--- config.mk ---
export PLATFORM = ihp-sg13g2
export DESIGN_NAME = test
export DESIGN_NICKNAME = d
export VERILOG_FILES = /design/src/rtl/guess_pkg.sv /design/src/rtl/btn_edge.sv /design/src/rtl/test.sv
export SDC_FILE = /design/constraint.sdc
export NUM_CORES = 1
export LEC_CHECK = 0
export BUFFER_PORTS_ARGS = -buffer_cell sg13g2_buf_4
export CAP_MARGIN = 10
export CORE_MARGIN = 20
export CORE_UTILIZATION = 30
export CTS_BUF_LIST = sg13g2_buf_4 sg13g2_buf_8
export CTS_CLUSTER_SIZE = 8
export DETAILED_ROUTE_END_ITERATION = 10
export PLACE_DENSITY_LB_ADDON = 0.25
export SYNTH_ARGS = -nofsm -noshare
export SYNTH_HDL_FRONTEND = slang
export SYNTH_SLANG_ARGS = --single-unit
--- constraint.sdc ---
create_clock -name clk -period 4.4 [get_ports clk]
set_input_delay 0.66 -clock clk [delete_from_list [all_inputs] [get_ports clk]]
set_output_delay 0.66 -clock clk [all_outputs]
set_load 0.01 [all_outputs]
--- src/rtl/guess_pkg.sv ---
// Shared types and default parameters for the digit guessing game controller.
// The GUESS_INPUT_SYNC_EN build option lives in btn_edge.
package guess_pkg;

    typedef enum logic [1:0] {
        ST_SET   = 2'd0,
        ST_GUESS = 2'd1,
        ST_WIN   = 2'd2,
        ST_LOSE  = 2'd3
    } state_t;

    // Digit code is (button number - 1), so buttons 1..4 map to 0..3
    typedef logic [1:0] digit_t;

    typedef enum logic [1:0] {
        CMP_EQUAL   = 2'd0,
        CMP_BIGGER  = 2'd1,
        CMP_SMALLER = 2'd2
    } cmp_t;

    localparam int DEF_MIN_DIGITS = 4;
    localparam int DEF_MAX_DIGITS = 8;
    localparam int DEF_MAX_TRIES  = 3;

endpackage

--- src/rtl/btn_edge.sv ---
// Rising-edge detector for one front-panel input, with an optional 2-flop
// synchroniser in front when GUESS_INPUT_SYNC_EN is defined.
module btn_edge (
    input  logic clk,
    input  logic rst_n,
    input  logic din,
    output logic pulse
);

    logic sampled;
    logic level_q;
    logic level_d_q;

`ifdef GUESS_INPUT_SYNC_EN
    logic [1:0] sync_q;

    always_ff @(posedge clk or negedge rst_n) begin
        if (!rst_n) begin
            sync_q <= 2'b00;
        end else begin
            sync_q <= {sync_q[0], din};
        end
    end

    assign sampled = sync_q[1];
`else
    assign sampled = din;
`endif

    always_ff @(posedge clk or negedge rst_n) begin
        if (!rst_n) begin
            level_q   <= 1'b0;
            level_d_q <= 1'b0;
        end else begin
            level_q   <= sampled;
            level_d_q <= level_q;
        end
    end

    // One pulse per press, no matter how long the button is held
    assign pulse = level_q & ~level_d_q;

endmodule

--- src/rtl/test.sv ---
// Two-player digit guessing game: secret entry, guess evaluation and win/lose.
// Define GUESS_INPUT_SYNC_EN to synchronise the button inputs (see btn_edge).
//
// state    | meaning
// ---------+--------------------------------------------
// ST_SET   | player A keys the secret
// ST_GUESS | player B keys guesses, flags show last result
// ST_WIN   | guess matched, everything frozen until reset
// ST_LOSE  | tries exhausted, everything frozen until reset
module test
    import guess_pkg::*;
#(
    parameter int MIN_DIGITS = DEF_MIN_DIGITS,
    parameter int MAX_DIGITS = DEF_MAX_DIGITS,
    parameter int MAX_TRIES  = DEF_MAX_TRIES
) (
    input  logic       clk,
    input  logic       reset,
    input  logic       I1,
    input  logic       I2,
    input  logic       I3,
    input  logic       I4,
    input  logic       enter,
    output logic       win,
    output logic       lose,
    output logic       equal,
    output logic       bigger,
    output logic       smaller,
    output logic [0:3] nums
);

    localparam int EW = 2 * MAX_DIGITS;
    localparam int TW = $clog2(MAX_TRIES + 1);

    logic [4:0] raw;
    logic [4:0] pulse;

    assign raw = {enter, I4, I3, I2, I1};

    for (genvar i = 0; i < 5; i++) begin : g_edge
        btn_edge u_edge (
            .clk   (clk),
            .rst_n (reset),
            .din   (raw[i]),
            .pulse (pulse[i])
        );
    end

    state_t         state_q, state_d;
    logic [3:0]     cnt_q, cnt_d;
    logic [EW-1:0]  entry_q, entry_d;
    logic [EW-1:0]  secret_q, secret_d;
    logic [3:0]     slen_q, slen_d;
    logic [TW-1:0]  tries_q, tries_d;
    logic           win_q, win_d;
    logic           lose_q, lose_d;
    logic           equal_q, equal_d;
    logic           bigger_q, bigger_d;
    logic           smaller_q, smaller_d;

    logic           digit_ok;
    digit_t         digit;
    logic           ent;
    logic [3:0]     app_cnt;
    logic [EW-1:0]  app_entry;
    cmp_t           cmp;
    logic           last_try;

    assign ent = pulse[4];

    // Simultaneous presses of several digit buttons are ambiguous and dropped
    always_comb begin
        digit_ok = 1'b0;
        digit    = 2'd0;
        case (pulse[3:0])
            4'b0001: begin digit_ok = 1'b1; digit = 2'd0; end
            4'b0010: begin digit_ok = 1'b1; digit = 2'd1; end
            4'b0100: begin digit_ok = 1'b1; digit = 2'd2; end
            4'b1000: begin digit_ok = 1'b1; digit = 2'd3; end
            default: ;
        endcase
    end

    // Digits are shifted in from the right, so for equal lengths the packed
    // value orders the same way as the decimal number
    always_comb begin
        app_cnt   = cnt_q;
        app_entry = entry_q;
        if (digit_ok && (int'(cnt_q) < MAX_DIGITS)) begin
            app_cnt   = cnt_q + 4'd1;
            app_entry = {entry_q[EW-3:0], digit};
        end
    end

    function automatic cmp_t compare(input logic [3:0]    g_len,
                                     input logic [EW-1:0] g_val,
                                     input logic [3:0]    s_len,
                                     input logic [EW-1:0] s_val);
        if (g_len > s_len) return CMP_BIGGER;
        if (g_len < s_len) return CMP_SMALLER;
        if (g_val > s_val) return CMP_BIGGER;
        if (g_val < s_val) return CMP_SMALLER;
        return CMP_EQUAL;
    endfunction

    assign cmp      = compare(app_cnt, app_entry, slen_q, secret_q);
    assign last_try = (int'(tries_q) + 1 >= MAX_TRIES);

    always_comb begin
        state_d   = state_q;
        cnt_d     = cnt_q;
        entry_d   = entry_q;
        secret_d  = secret_q;
        slen_d    = slen_q;
        tries_d   = tries_q;
        win_d     = win_q;
        lose_d    = lose_q;
        equal_d   = equal_q;
        bigger_d  = bigger_q;
        smaller_d = smaller_q;

        case (state_q)
            ST_SET: begin
                cnt_d   = app_cnt;
                entry_d = app_entry;
                if (ent) begin
                    cnt_d   = 4'd0;
                    entry_d = '0;
                    if (int'(app_cnt) >= MIN_DIGITS) begin
                        secret_d = app_entry;
                        slen_d   = app_cnt;
                        state_d  = ST_GUESS;
                    end
                end
            end

            ST_GUESS: begin
                cnt_d   = app_cnt;
                entry_d = app_entry;
                if (ent) begin
                    cnt_d   = 4'd0;
                    entry_d = '0;
                    if (int'(app_cnt) >= MIN_DIGITS) begin
                        equal_d   = (cmp == CMP_EQUAL);
                        bigger_d  = (cmp == CMP_BIGGER);
                        smaller_d = (cmp == CMP_SMALLER);
                        if (cmp == CMP_EQUAL) begin
                            win_d   = 1'b1;
                            state_d = ST_WIN;
                        end else begin
                            tries_d = tries_q + TW'(1);
                            if (last_try) begin
                                lose_d  = 1'b1;
                                state_d = ST_LOSE;
                            end
                        end
                    end
                end
            end

            default: ;
        endcase
    end

    always_ff @(posedge clk or negedge reset) begin
        if (!reset) begin
            state_q   <= ST_SET;
            cnt_q     <= 4'd0;
            entry_q   <= '0;
            secret_q  <= '0;
            slen_q    <= 4'd0;
            tries_q   <= '0;
            win_q     <= 1'b0;
            lose_q    <= 1'b0;
            equal_q   <= 1'b0;
            bigger_q  <= 1'b0;
            smaller_q <= 1'b0;
        end else begin
            state_q   <= state_d;
            cnt_q     <= cnt_d;
            entry_q   <= entry_d;
            secret_q  <= secret_d;
            slen_q    <= slen_d;
            tries_q   <= tries_d;
            win_q     <= win_d;
            lose_q    <= lose_d;
            equal_q   <= equal_d;
            bigger_q  <= bigger_d;
            smaller_q <= smaller_d;
        end
    end

    assign win     = win_q;
    assign lose    = lose_q;
    assign equal   = equal_q;
    assign bigger  = bigger_q;
    assign smaller = smaller_q;
    assign nums    = cnt_q;

endmodule

==> impl_metrics.env, run 1 <==
export IMPL_status="complete, but fails checks"
export IMPL_failed_checks="max-fanout violations"
export IMPL_avgSynthCellArea_um2=15.2
export IMPL_antenna_diode_count=0
export IMPL_path_depth=12
export IMPL_grt_setup_unrepaired="no"
export IMPL_maximum_number_of_pins_on_one_net_before_global_route_repair=17
export IMPL_drt_total_wl_um=13000
export IMPL_hold_buffers=0
export IMPL_synth_comb_area_leader="simple AND/OR/NAND/NOR gates"
export IMPL_groute_usage_overall_pct=5.03
export IMPL_grt_most_used_layer="Metal2"
export IMPL_power_leakage_nw=920
export IMPL_dr_total_vias=3187
export IMPL_hpwlAfterDp_um=9990
export IMPL_required_ps=4510
export IMPL_first_pass_grt_wire_length_um=20600
export IMPL_post_synth_instance_area_um2=6710
export IMPL_setup_slack_ps=1840
export IMPL_register_area_share_after_synthesis_pct=43.1
export IMPL_postPlaceCellArea_um2=6760
export IMPL_cts_tree="done"
export IMPL_die_height_um=190
export IMPL_fp_coreArea_um2=21400
export IMPL_number_of_global_route_vias_before_repair=3209
export IMPL_num_nets_final=481
export IMPL_yosysUniqueCellTypes=39
export IMPL_worst_ep_arrival_time_ps=2670
export IMPL_dr_pass1_iters=4
export IMPL_synth_flop_cell="dfrbpq_1"
export IMPL_drv_fanout=1
export IMPL_rows=38
export IMPL_xor_and_xnor_area_share_after_synthesis_pct=4.11
export IMPL_floorplan_tapcells=0
export IMPL_hold_violations=0
export IMPL_crit_buf_inv=2
export IMPL_crit_chain="nand2b_1 > a221oi_1 > or3_1 > buf_1 > buf_1 > a21oi_1 > o21ai_1 > and4_1 > and4_2 > and4_1 > nor2_1 > a21o_1"
export IMPL_power_switching_mw=0.513
export IMPL_p_sw_share_pct=27.1
export IMPL_dp_cells=455
export IMPL_worstSetupEndpointType="flip-flop"
export IMPL_cts_sink_count=59
export IMPL_numCtsBuffers=17
export IMPL_placement_io_buffers=15
export IMPL_stdcell_area_um2=7190
export IMPL_metal4_track_usage_gr_pct=0
export IMPL_synth_seq_cells=59
export IMPL_detail_route_vias_per_cell=6.68
export IMPL_net_count_of_the_mapped_netlist=447
export IMPL_synth_simple_area_share_pct=23.2
export IMPL_floorplan_initialDensity_pct=31.3
export IMPL_crit_path_max_incr_delay_ps=360
export IMPL_p_clk_share_pct=23.8
export IMPL_cp_top_delay_family="simple AND/OR/NAND/NOR gates"
export IMPL_quantity_of_gates_resized_following_cts=0
export IMPL_place_congestion=0.476
export IMPL_power_frac_seq_pct=51.7
export IMPL_global_route_usage_metal2_pct=11.8
export IMPL_post_cts_setup_buffer_count=0
export IMPL_max_clock_freq_mhz=390
export IMPL_power_ir_vdd_worst_mv=4.91
export IMPL_cts_h_tree_depth=4
export IMPL_p_int_mw=1.38
export IMPL_postRouteAntennaNets=0
export IMPL_metal3_usage_pct=8.67
export IMPL_wl_per_cell_um=27.3
export IMPL_layout_overhead_on_the_synthesized_area_pct=7.20
export IMPL_clock_tree_buffer_depth=2
export IMPL_hold_path_class="flip-flop to flip-flop"
export IMPL_max_cap_viol_count=0
export IMPL_drc=0
export IMPL_place_worst_setup_slack_ps=1890
export IMPL_detailedRoute_firstIterationViolations=182
export IMPL_multiplexer_share_of_the_synthesized_area_pct=2.49
export IMPL_final_worst_path_period_share_pct=58.2
export IMPL_cpMaxStageDelayCell="a221oi_1"
export IMPL_timing_worst_slew_pin_value_ps=384
export IMPL_cts_root_buffer="buf_8"
export IMPL_min_path_cells=0
export IMPL_final_global_route_overflow_total=0
export IMPL_crit_path_max_fanout=7
export IMPL_critPathLaunchType="flip-flop"
export IMPL_synth_compound_gate_area_share_pct=18.1
export IMPL_dieArea_um2=35900
export IMPL_ys_warn_count=1
export IMPL_slew_headroom_pct=84.7
export IMPL_boundaryPins=16
export IMPL_skew_ps=5.63
export IMPL_postSynthCellCount=440
export IMPL_antenna_found_initial=0
export IMPL_clock_latency_ps=230
export IMPL_fin_setup_tns_ps=0
export IMPL_fin_crit_ps=2560
export IMPL_slew_viol_final=0
export IMPL_layout_drive_gt1_share_pct=10.3
export IMPL_post_layout_nonfiller_instances=477
export IMPL_die_width_um=190
export IMPL_worst_r2r_cell_count=12
export IMPL_cellPowerDensity_nw_per_um2=264
export IMPL_critPathKind="flip-flop to flip-flop"
export IMPL_comb_power_share_pct=24.5
export IMPL_number_of_setup_violations_in_the_final_report=0
export IMPL_clk_transition_reported_paths_ps=30
[power groups by stage]
stage	clock network, mW	logic [mW]	registers (mW)
floorplan	0	0.367	0.956
global placement	0	0.460	0.985
detailed placement	0	0.460	0.987
CTS	0.459	0.464	0.981
global route	0.482	0.518	0.995
finish	0.451	0.464	0.981
[registers in the layout (all words and copies together), names as in the netlist, 2 cells and up]
| signal | flops |
|---|---|
| state_q | 2 |
| secret_q | 16 |
| slen_q | 4 |
| g_edge.u_edge.level_d_q | 5 |
| nums | 4 |
| g_edge.u_edge.level_q | 5 |
| tries_q | 2 |
| entry_q | 16 |
[layout by cell type, fill, tap and decap left out, drive strengths merged]
master / Yosys / final
nor2: 29 / 29
buf: 34 / 66
o21ai: 38 / 38
a221oi: 11 / 11
xnor2: 13 / 13
a21o: 8 / 8
nor3: 24 / 24
nand2: 33 / 33
nand3: 18 / 18
nand2b: 10 / 10
mux2: 9 / 9
nand3b: 3 / 3
and2: 6 / 6
and3: 2 / 2
or3: 5 / 5
a22oi: 23 / 23
nor2b: 9 / 9
inv: 35 / 40
dfrbpq: 59 / 59
nand4: 7 / 7
or2: 6 / 6
nor4: 6 / 6
or4: 2 / 2
a21oi: 38 / 38
and4: 6 / 6
xor2: 6 / 6
[cells by family (layout without fill, tap and decap cells)]
logic type,Yosys count,after routing
AND/OR/NAND/NOR,166,166
AO/OA/AOI/OAI,118,118
buffers and inverters,69,106
flip-flops,59,59
XOR/XNOR,19,19
multiplexers,9,9
[Yosys cell counts (3+ instances only)]
cell type | count | area share (%)
a22oi_1 | 23 | 3.7
a21o_1 | 8 | 1.5
nand2_1 | 32 | 3.5
a21oi_1 | 36 | 4.9
nor2b_1 | 6 | 0.81
nand3b_1 | 3 | 0.57
and4_1 | 4 | 0.87
a221oi_1 | 11 | 2.4
nand2b_1 | 9 | 1.2
dfrbpq_1 | 59 | 43
or2_1 | 6 | 0.81
nor2_1 | 29 | 3.1
buf_8 | 6 | 2.1
mux2_1 | 7 | 1.9
nand3_1 | 18 | 2.4
or3_1 | 5 | 0.95
nor2b_2 | 3 | 0.57
buf_1 | 17 | 1.8
and2_1 | 5 | 0.68
inv_1 | 35 | 2.8
xnor2_1 | 13 | 2.8
o21ai_1 | 38 | 5.1
nor4_1 | 4 | 0.65
nor3_1 | 22 | 3.0
buf_2 | 8 | 1.1
xor2_1 | 6 | 1.3
nand4_1 | 7 | 1.1
[path summary, 6_finish.rpt]
kind	startpoint	endpoint	slack, ps
min	g_edge[4].u_edge.level_q	g_edge[4].u_edge.level_d_q	200
min in group asynchronous	reset	nums[1]	640
min reg2reg	g_edge[4].u_edge.level_q	g_edge[4].u_edge.level_d_q	200
max	g_edge[2].u_edge.level_d_q	lose	1840
max in group asynchronous	reset	secret_q[4]	2870
max reg2reg	g_edge[2].u_edge.level_d_q	lose	1840
[per-stage QoR]
stage / hold slack [ps] / util (%) / total power [mW]
detailed placement: 201 / 31.5 / 1.45
finish: 205 / 33.5 / 1.90
CTS: 208 / 33.5 / 1.90
floorplan: 191 / - / 1.32
global placement: 197 / 31.5 / 1.45
global route: 212 / 33.5 / 2.00
[layout make-up]
| cell class | count | area [um^2] |
|---|---|---|
| Multi-Input combinational cell | 312 | 3210 |
| Inverter | 35 | 191 |
| Clock buffer | 17 | 401 |
| Timing Repair Buffer | 49 | 466 |
| Sequential cell | 59 | 2890 |
| Fill cell | 1423 | 14300 |
| Clock inverter | 5 | 27.2 |
[worst register-to-register path, stage delays in order (launching register included)]
cell and delay, ps:
dfrbpq_1 170, nand2b_1 120, a221oi_1 360, or3_1 240, buf_1 170, buf_1 180, a21oi_1 130, o21ai_1 190
and4_1 200, and4_2 230, and4_1 240, nor2_1 80, a21o_1 120
[per-layer routing]
| layer | routed length, um | vias to the layer above |
|---|---|---|
| Metal5 | 0 | - |
| Metal4 | 203 | 0 |
| Metal3 | 6260 | 49 |
| Metal2 | 6530 | 1472 |
| Metal1 | - | 1666 |
No activity file was read; power rests on OpenSTA's default activity.
==> run 2: changes to the inputs <==
==> constraint.sdc (replaced) <==
create_clock -name clk -period 2.6 [get_ports clk]
set_input_delay 0.39 -clock clk [delete_from_list [all_inputs] [get_ports clk]]
set_output_delay 0.39 -clock clk [all_outputs]
set_load 0.01 [all_outputs]
==> impl_metrics.env, run 2 (same netlist as run 1, synthesis figures left out) <==
export IMPL_status="complete, but fails checks"
export IMPL_failed_checks="max-fanout violations"
export IMPL_dr_pass1_iters=4
export IMPL_detailedRoute_firstIterationViolations=145
export IMPL_worstSetupEndpointType="flip-flop"
export IMPL_drc=0
export IMPL_critical_path_startpoint="g_edge[2].u_edge.level_q"
export IMPL_final_global_route_overflow_total=0
export IMPL_first_pass_grt_wire_length_um=21100
export IMPL_comb_power_share_pct=24.7
export IMPL_fin_setup_tns_ps=0
export IMPL_slew_headroom_pct=85.1
export IMPL_timing_rr_start="g_edge[2].u_edge.level_q"
export IMPL_layout_drive_gt1_share_pct=11.4
export IMPL_postRouteAntennaNets=0
export IMPL_die_height_um=190
export IMPL_final_worst_path_period_share_pct=90.9
export IMPL_power_switching_mw=0.878
export IMPL_grt_setup_unrepaired="no"
export IMPL_metal4RoutedLength_um=306
export IMPL_power_leakage_nw=919
export IMPL_max_clock_freq_mhz=423
export IMPL_dr_total_vias=3316
export IMPL_placement_io_buffers=15
export IMPL_worst_r2r_cell_count=12
export IMPL_crit_reg2reg_capture="lose"
export IMPL_wl_per_cell_um=27.0
export IMPL_cts_tree="done"
export IMPL_hpwlAfterDp_um=9980
export IMPL_groute_usage_overall_pct=5.06
export IMPL_num_nets_final=487
export IMPL_power_frac_seq_pct=51.6
export IMPL_p_int_mw=2.34
export IMPL_antenna_diode_count=0
export IMPL_slew_viol_final=0
export IMPL_postPlaceCellArea_um2=6830
export IMPL_critPathLaunchType="flip-flop"
export IMPL_final_common_cell="dfrbpq_1"
export IMPL_rows=38
export IMPL_cts_sink_count=59
export IMPL_wl_metal3_um=6270
export IMPL_p_clk_share_pct=23.8
export IMPL_critical_path_endpoint="lose"
export IMPL_required_ps=2710
export IMPL_rrSetupSlack_ps=240
export IMPL_floorplan_tapcells=0
export IMPL_number_of_setup_violations_in_the_final_report=0
export IMPL_hold_path_class="flip-flop to flip-flop"
export IMPL_post_layout_nonfiller_instances=483
export IMPL_fp_coreArea_um2=21400
export IMPL_hold_violations=0
export IMPL_maximum_number_of_pins_on_one_net_before_global_route_repair=17
export IMPL_quantity_of_gates_resized_following_cts=0
export IMPL_place_congestion=0.478
export IMPL_boundaryPins=16
export IMPL_detail_route_vias_per_cell=6.87
export IMPL_clock_tree_buffer_depth=2
export IMPL_drv_fanout=1
export IMPL_timing_worst_slew_pin_value_ps=374
export IMPL_dieArea_um2=35900
export IMPL_number_of_global_route_vias_before_repair=3410
export IMPL_power_mw=3.22
export IMPL_routedLengthmetal2_um=6440
export IMPL_fin_crit_ps=2360
export IMPL_layout_overhead_on_the_synthesized_area_pct=8.23
export IMPL_stdcell_area_um2=7260
export IMPL_worst_ep_arrival_time_ps=2470
export IMPL_antenna_found_initial=0
export IMPL_power_ir_vdd_worst_mv=4.91
export IMPL_p_sw_share_pct=27.2
export IMPL_drt_total_wl_um=13100
export IMPL_numCtsBuffers=17
export IMPL_die_width_um=190
export IMPL_cellPowerDensity_nw_per_um2=444
export IMPL_hold_buffers=0
export IMPL_post_cts_setup_buffer_count=0
export IMPL_clock_latency_ps=230
export IMPL_crit_path_max_fanout=8
export IMPL_floorplan_initialDensity_pct=31.3
export IMPL_skew_ps=6.29
export IMPL_dp_cells=461
export IMPL_reg_largest_list="entry_q x16, secret_q x16"
export IMPL_max_cap_viol_count=0
export IMPL_critPathKind="flip-flop to flip-flop"
export IMPL_cts_h_tree_depth=4
export IMPL_mostFrequentLayoutCells="dfrbpq_1 (59), inv_1 (40), o21ai_1 (38)"
export IMPL_clk_transition_reported_paths_ps=30
export IMPL_cts_root_buffer="buf_8"
run 2: power by group through the flow:
stage	Sequential, mW	Clock [mW]	Combinational [mW]
2_1_floorplan	1.62	0	0.620
5_1_grt	1.69	0.820	0.885
6_report	1.66	0.766	0.795
3_5_place_dp	1.67	0	0.781
4_1_cts	1.66	0.782	0.788
3_3_place_gp	1.67	0	0.780
run 2: per-layer routing:
layer / vias up / share of wire, % / GRT usage [%]
Metal1: 1665 / - / -
Metal5: - / 0.29 / 0
Metal3: 87 / 48 / 9.00
Metal2: 1557 / 49 / 11.5
Metal4: 7 / 2.3 / 0
run 2: worst max-delay path, stage by stage (launching register included):
cell and delay (ps):
dfrbpq_1 190, nor2b_1 300, nor4_2 150, or3_1 260
buf_2 140, nand2_1 100, buf_2 140, a22oi_1 70
nor4_1 200, and4_2 260, and4_1 230, nor2_1 80
a21o_1 120
run 2: through the flow:
| stage | hold slack [ps] | worst slack [ps] | utilization [%] |
|---|---|---|---|
| final | 209 | 236 | 33.8 |
| after global routing | 220 | 43.6 | 33.8 |
| after CTS | 211 | 253 | 33.8 |
| after detailed placement | 203 | 296 | 31.8 |
| after global placement | 198 | 373 | 31.8 |
| after floorplan | 191 | 684 | - |
run 2: worst min-delay path by stage:
stage	startpoint	to	slack, ps	cells after the start
finish	g_edge[4].u_edge.level_q	g_edge[4].u_edge.level_d_q	210	0
global route	g_edge[4].u_edge.level_q	g_edge[4].u_edge.level_d_q	220	0
CTS	g_edge[4].u_edge.level_q	g_edge[4].u_edge.level_d_q	210	0
detailed placement	g_edge[4].u_edge.level_q	g_edge[4].u_edge.level_d_q	200	0
global placement	g_edge[4].u_edge.level_q	g_edge[4].u_edge.level_d_q	200	0
floorplan	g_edge[4].u_edge.level_q	g_edge[4].u_edge.level_d_q	190	0
run 2: layout make-up:
cell class,instances,area [um^2]
clock buffer,17,401
fill,1411,14200
timing repair buffer,55,535
clock inverter,5,27.2
multi-input combinational,312,3210
inverter,35,191
sequential,59,2890
==> run 3: changes to the inputs <==
--- a/config.mk
+++ b/config.mk
@@ -7,11 +7,13 @@
 export LEC_CHECK = 0
 export BUFFER_PORTS_ARGS = -buffer_cell sg13g2_buf_4
 export CAP_MARGIN = 10
+export CORE_ASPECT_RATIO = 0.75
 export CORE_MARGIN = 20
 export CORE_UTILIZATION = 30
 export CTS_BUF_LIST = sg13g2_buf_4 sg13g2_buf_8
 export CTS_CLUSTER_SIZE = 8
 export DETAILED_ROUTE_END_ITERATION = 10
+export GPL_TIMING_DRIVEN = 0
 export PLACE_DENSITY_LB_ADDON = 0.25
 export SYNTH_ARGS = -nofsm -noshare
 export SYNTH_HDL_FRONTEND = slang
==> impl_metrics.env, run 3 (same netlist as run 1, synthesis figures left out) <==
export IMPL_floorplan_initialDensity_pct=31.2
export IMPL_hold_path_class="flip-flop to flip-flop"
export IMPL_placement_io_buffers=15
export IMPL_fin_crit_ps=2430
export IMPL_post_layout_nonfiller_instances=520
export IMPL_mostFrequentLayoutCells="dfrbpq_1 (59), buf_1 (45), inv_1 (40)"
export IMPL_dieArea_um2=36000
export IMPL_cts_tree="done"
export IMPL_wl_per_cell_um=29.9
export IMPL_critical_path_startpoint="g_edge[3].u_edge.level_q"
export IMPL_groute_usage_overall_pct=6.00
export IMPL_drv_fanout=1
export IMPL_required_ps=2710
export IMPL_final_global_route_overflow_total=0
export IMPL_dr_total_vias=3494
export IMPL_cts_root_buffer="buf_8"
export IMPL_failed_checks="max-fanout violations"
export IMPL_clk_transition_reported_paths_ps=30
export IMPL_min_delay_start="g_edge[4].u_edge.level_q"
export IMPL_worstSetupEndpointType="flip-flop"
export IMPL_rows=33
export IMPL_hpwlAfterDp_um=12000
export IMPL_power_leakage_nw=894
export IMPL_antenna_found_initial=0
export IMPL_cellPowerDensity_nw_per_um2=426
export IMPL_metal4_track_usage_gr_pct=0.175
export IMPL_postRouteAntennaNets=0
export IMPL_metal3_usage_pct=11.3
export IMPL_fin_setup_tns_ps=0
export IMPL_dp_cells=484
export IMPL_layout_drive_gt1_share_pct=16.2
export IMPL_grt_most_used_layer="Metal2"
export IMPL_clock_tree_buffer_depth=2
export IMPL_number_of_setup_violations_in_the_final_report=0
export IMPL_num_nets_final=524
export IMPL_floorplan_tapcells=0
export IMPL_worst_ep_arrival_time_ps=2540
export IMPL_hold_violations=0
export IMPL_detailedRoute_firstIterationViolations=169
export IMPL_global_route_usage_metal2_pct=12.6
export IMPL_timing_rr_start="g_edge[3].u_edge.level_q"
export IMPL_drc=0
export IMPL_reg_largest_list="entry_q x16, secret_q x16"
export IMPL_fillerInstances=1425
export IMPL_numCtsBuffers=17
export IMPL_metal4RoutedLength_um=499
export IMPL_power_ir_vdd_worst_mv=3.32
export IMPL_die_width_um=213
export IMPL_cts_sink_count=59
export IMPL_skew_ps=7.89
export IMPL_maximum_number_of_pins_on_one_net_before_global_route_repair=17
export IMPL_number_of_global_route_vias_before_repair=3632
export IMPL_final_common_cell="dfrbpq_1"
export IMPL_critPathLaunchType="flip-flop"
export IMPL_max_clock_freq_mhz=411
export IMPL_status="complete, but fails checks"
export IMPL_drt_total_wl_um=15600
export IMPL_first_pass_grt_wire_length_um=24000
export IMPL_fp_coreArea_um2=21500
export IMPL_timing_worst_slew_pin_value_ps=345
export IMPL_final_worst_path_period_share_pct=93.5
export IMPL_slew_headroom_pct=86.2
export IMPL_detail_route_vias_per_cell=6.72
export IMPL_crit_path_max_fanout=8
export IMPL_clock_latency_ps=230
export IMPL_slew_viol_final=0
export IMPL_hold_buffers=0
export IMPL_die_height_um=169
export IMPL_max_cap_viol_count=0
export IMPL_routedLengthmetal2_um=6980
export IMPL_critPathKind="flip-flop to flip-flop"
export IMPL_place_congestion=0.463
export IMPL_dr_pass1_iters=4
export IMPL_antenna_diode_count=0
export IMPL_grt_setup_unrepaired="no"
export IMPL_cts_h_tree_depth=4
export IMPL_wl_metal3_um=8070
export IMPL_boundaryPins=16
export IMPL_layout_overhead_on_the_synthesized_area_pct=15.4
[run 3: cell count changes in the layout (fill, tap and decap cells not counted), moves of 2 or more]
| cell | delta |
|---|---|
| buf_2 | +14 |
| nor4_1 | -2 |
| buf_1 | +12 |
| buf_8 | +5 |
| nor4_2 | +2 |
| buf_4 | +5 |
[run 3: final timing paths]
kind,to,slack [ps],cells past startpoint
setup / recovery,lose,170,18
hold / removal,g_edge[4].u_edge.level_d_q,200,0
setup reg to reg,lose,170,18
hold reg to reg,g_edge[4].u_edge.level_d_q,200,0
max in group asynchronous,entry_q[2],1660,3
min in group asynchronous,secret_q[5],620,2
[run 3: per-stage QoR]
| stage | hold WS [ps] | total power, mW | util (%) | worst slack, ps | cell area (um^2) |
|---|---|---|---|---|---|
| floorplan | 191 | 2.24 | - | 684 | 6710 |
| global placement | 197 | 2.48 | 32.2 | 194 | 6920 |
| detailed placement | 197 | 2.51 | 33.2 | -607 | 7130 |
| CTS | 205 | 3.28 | 35.5 | 3.66 | 7630 |
| global route | 210 | 3.45 | 36.0 | 5.03 | 7740 |
| finish | 203 | 3.30 | 36.0 | 169 | 7740 |
[run 3: report_power, final]
group	internal, mW	switching, mW
Sequential	1.52	0.125
Combinational	0.399	0.507
Clock	0.480	0.271
[run 3: final cells by class]
cell class | instances | area, um^2 | area share [%]
Multi-Input combinational cell | 312 | 3250 | 41.9
Timing Repair Buffer | 58 | 573 | 7.41
Inverter | 35 | 191 | 2.46
Buffer | 34 | 412 | 5.32
Clock buffer | 17 | 401 | 5.18
Sequential cell | 59 | 2890 | 37.3
Clock inverter | 5 | 27.2 | 0.352
[run 3: what timing repair did]
item,CTS,global route
setup buffers,4,10
pin swaps,4,10
endpoints found under the setup margin,28,17
resized for setup,11,9
[run 3: critical path, cell delays in order (launching register included)]
cell      delay (ps)
dfrbpq_1         180
nor2b_2           90
buf_8             70
buf_2            120
nor4_2           180
or3_1            140
buf_8             90
buf_16            70
buf_4            120
buf_8             90
buf_2            140
a22oi_1          120
or4_1            240
nor4_2           120
buf_2            120
and4_1           150
buf_2            110
nor2_1            70
a21o_1           120
[run 3: layer usage]
| layer | share of wire [%] | vias up |
|---|---|---|
| Metal1 | - | 1753 |
| Metal2 | 45 | 1653 |
| Metal3 | 52 | 86 |
| Metal4 | 3.2 | 2 |
| Metal5 | 0.0064 | - |
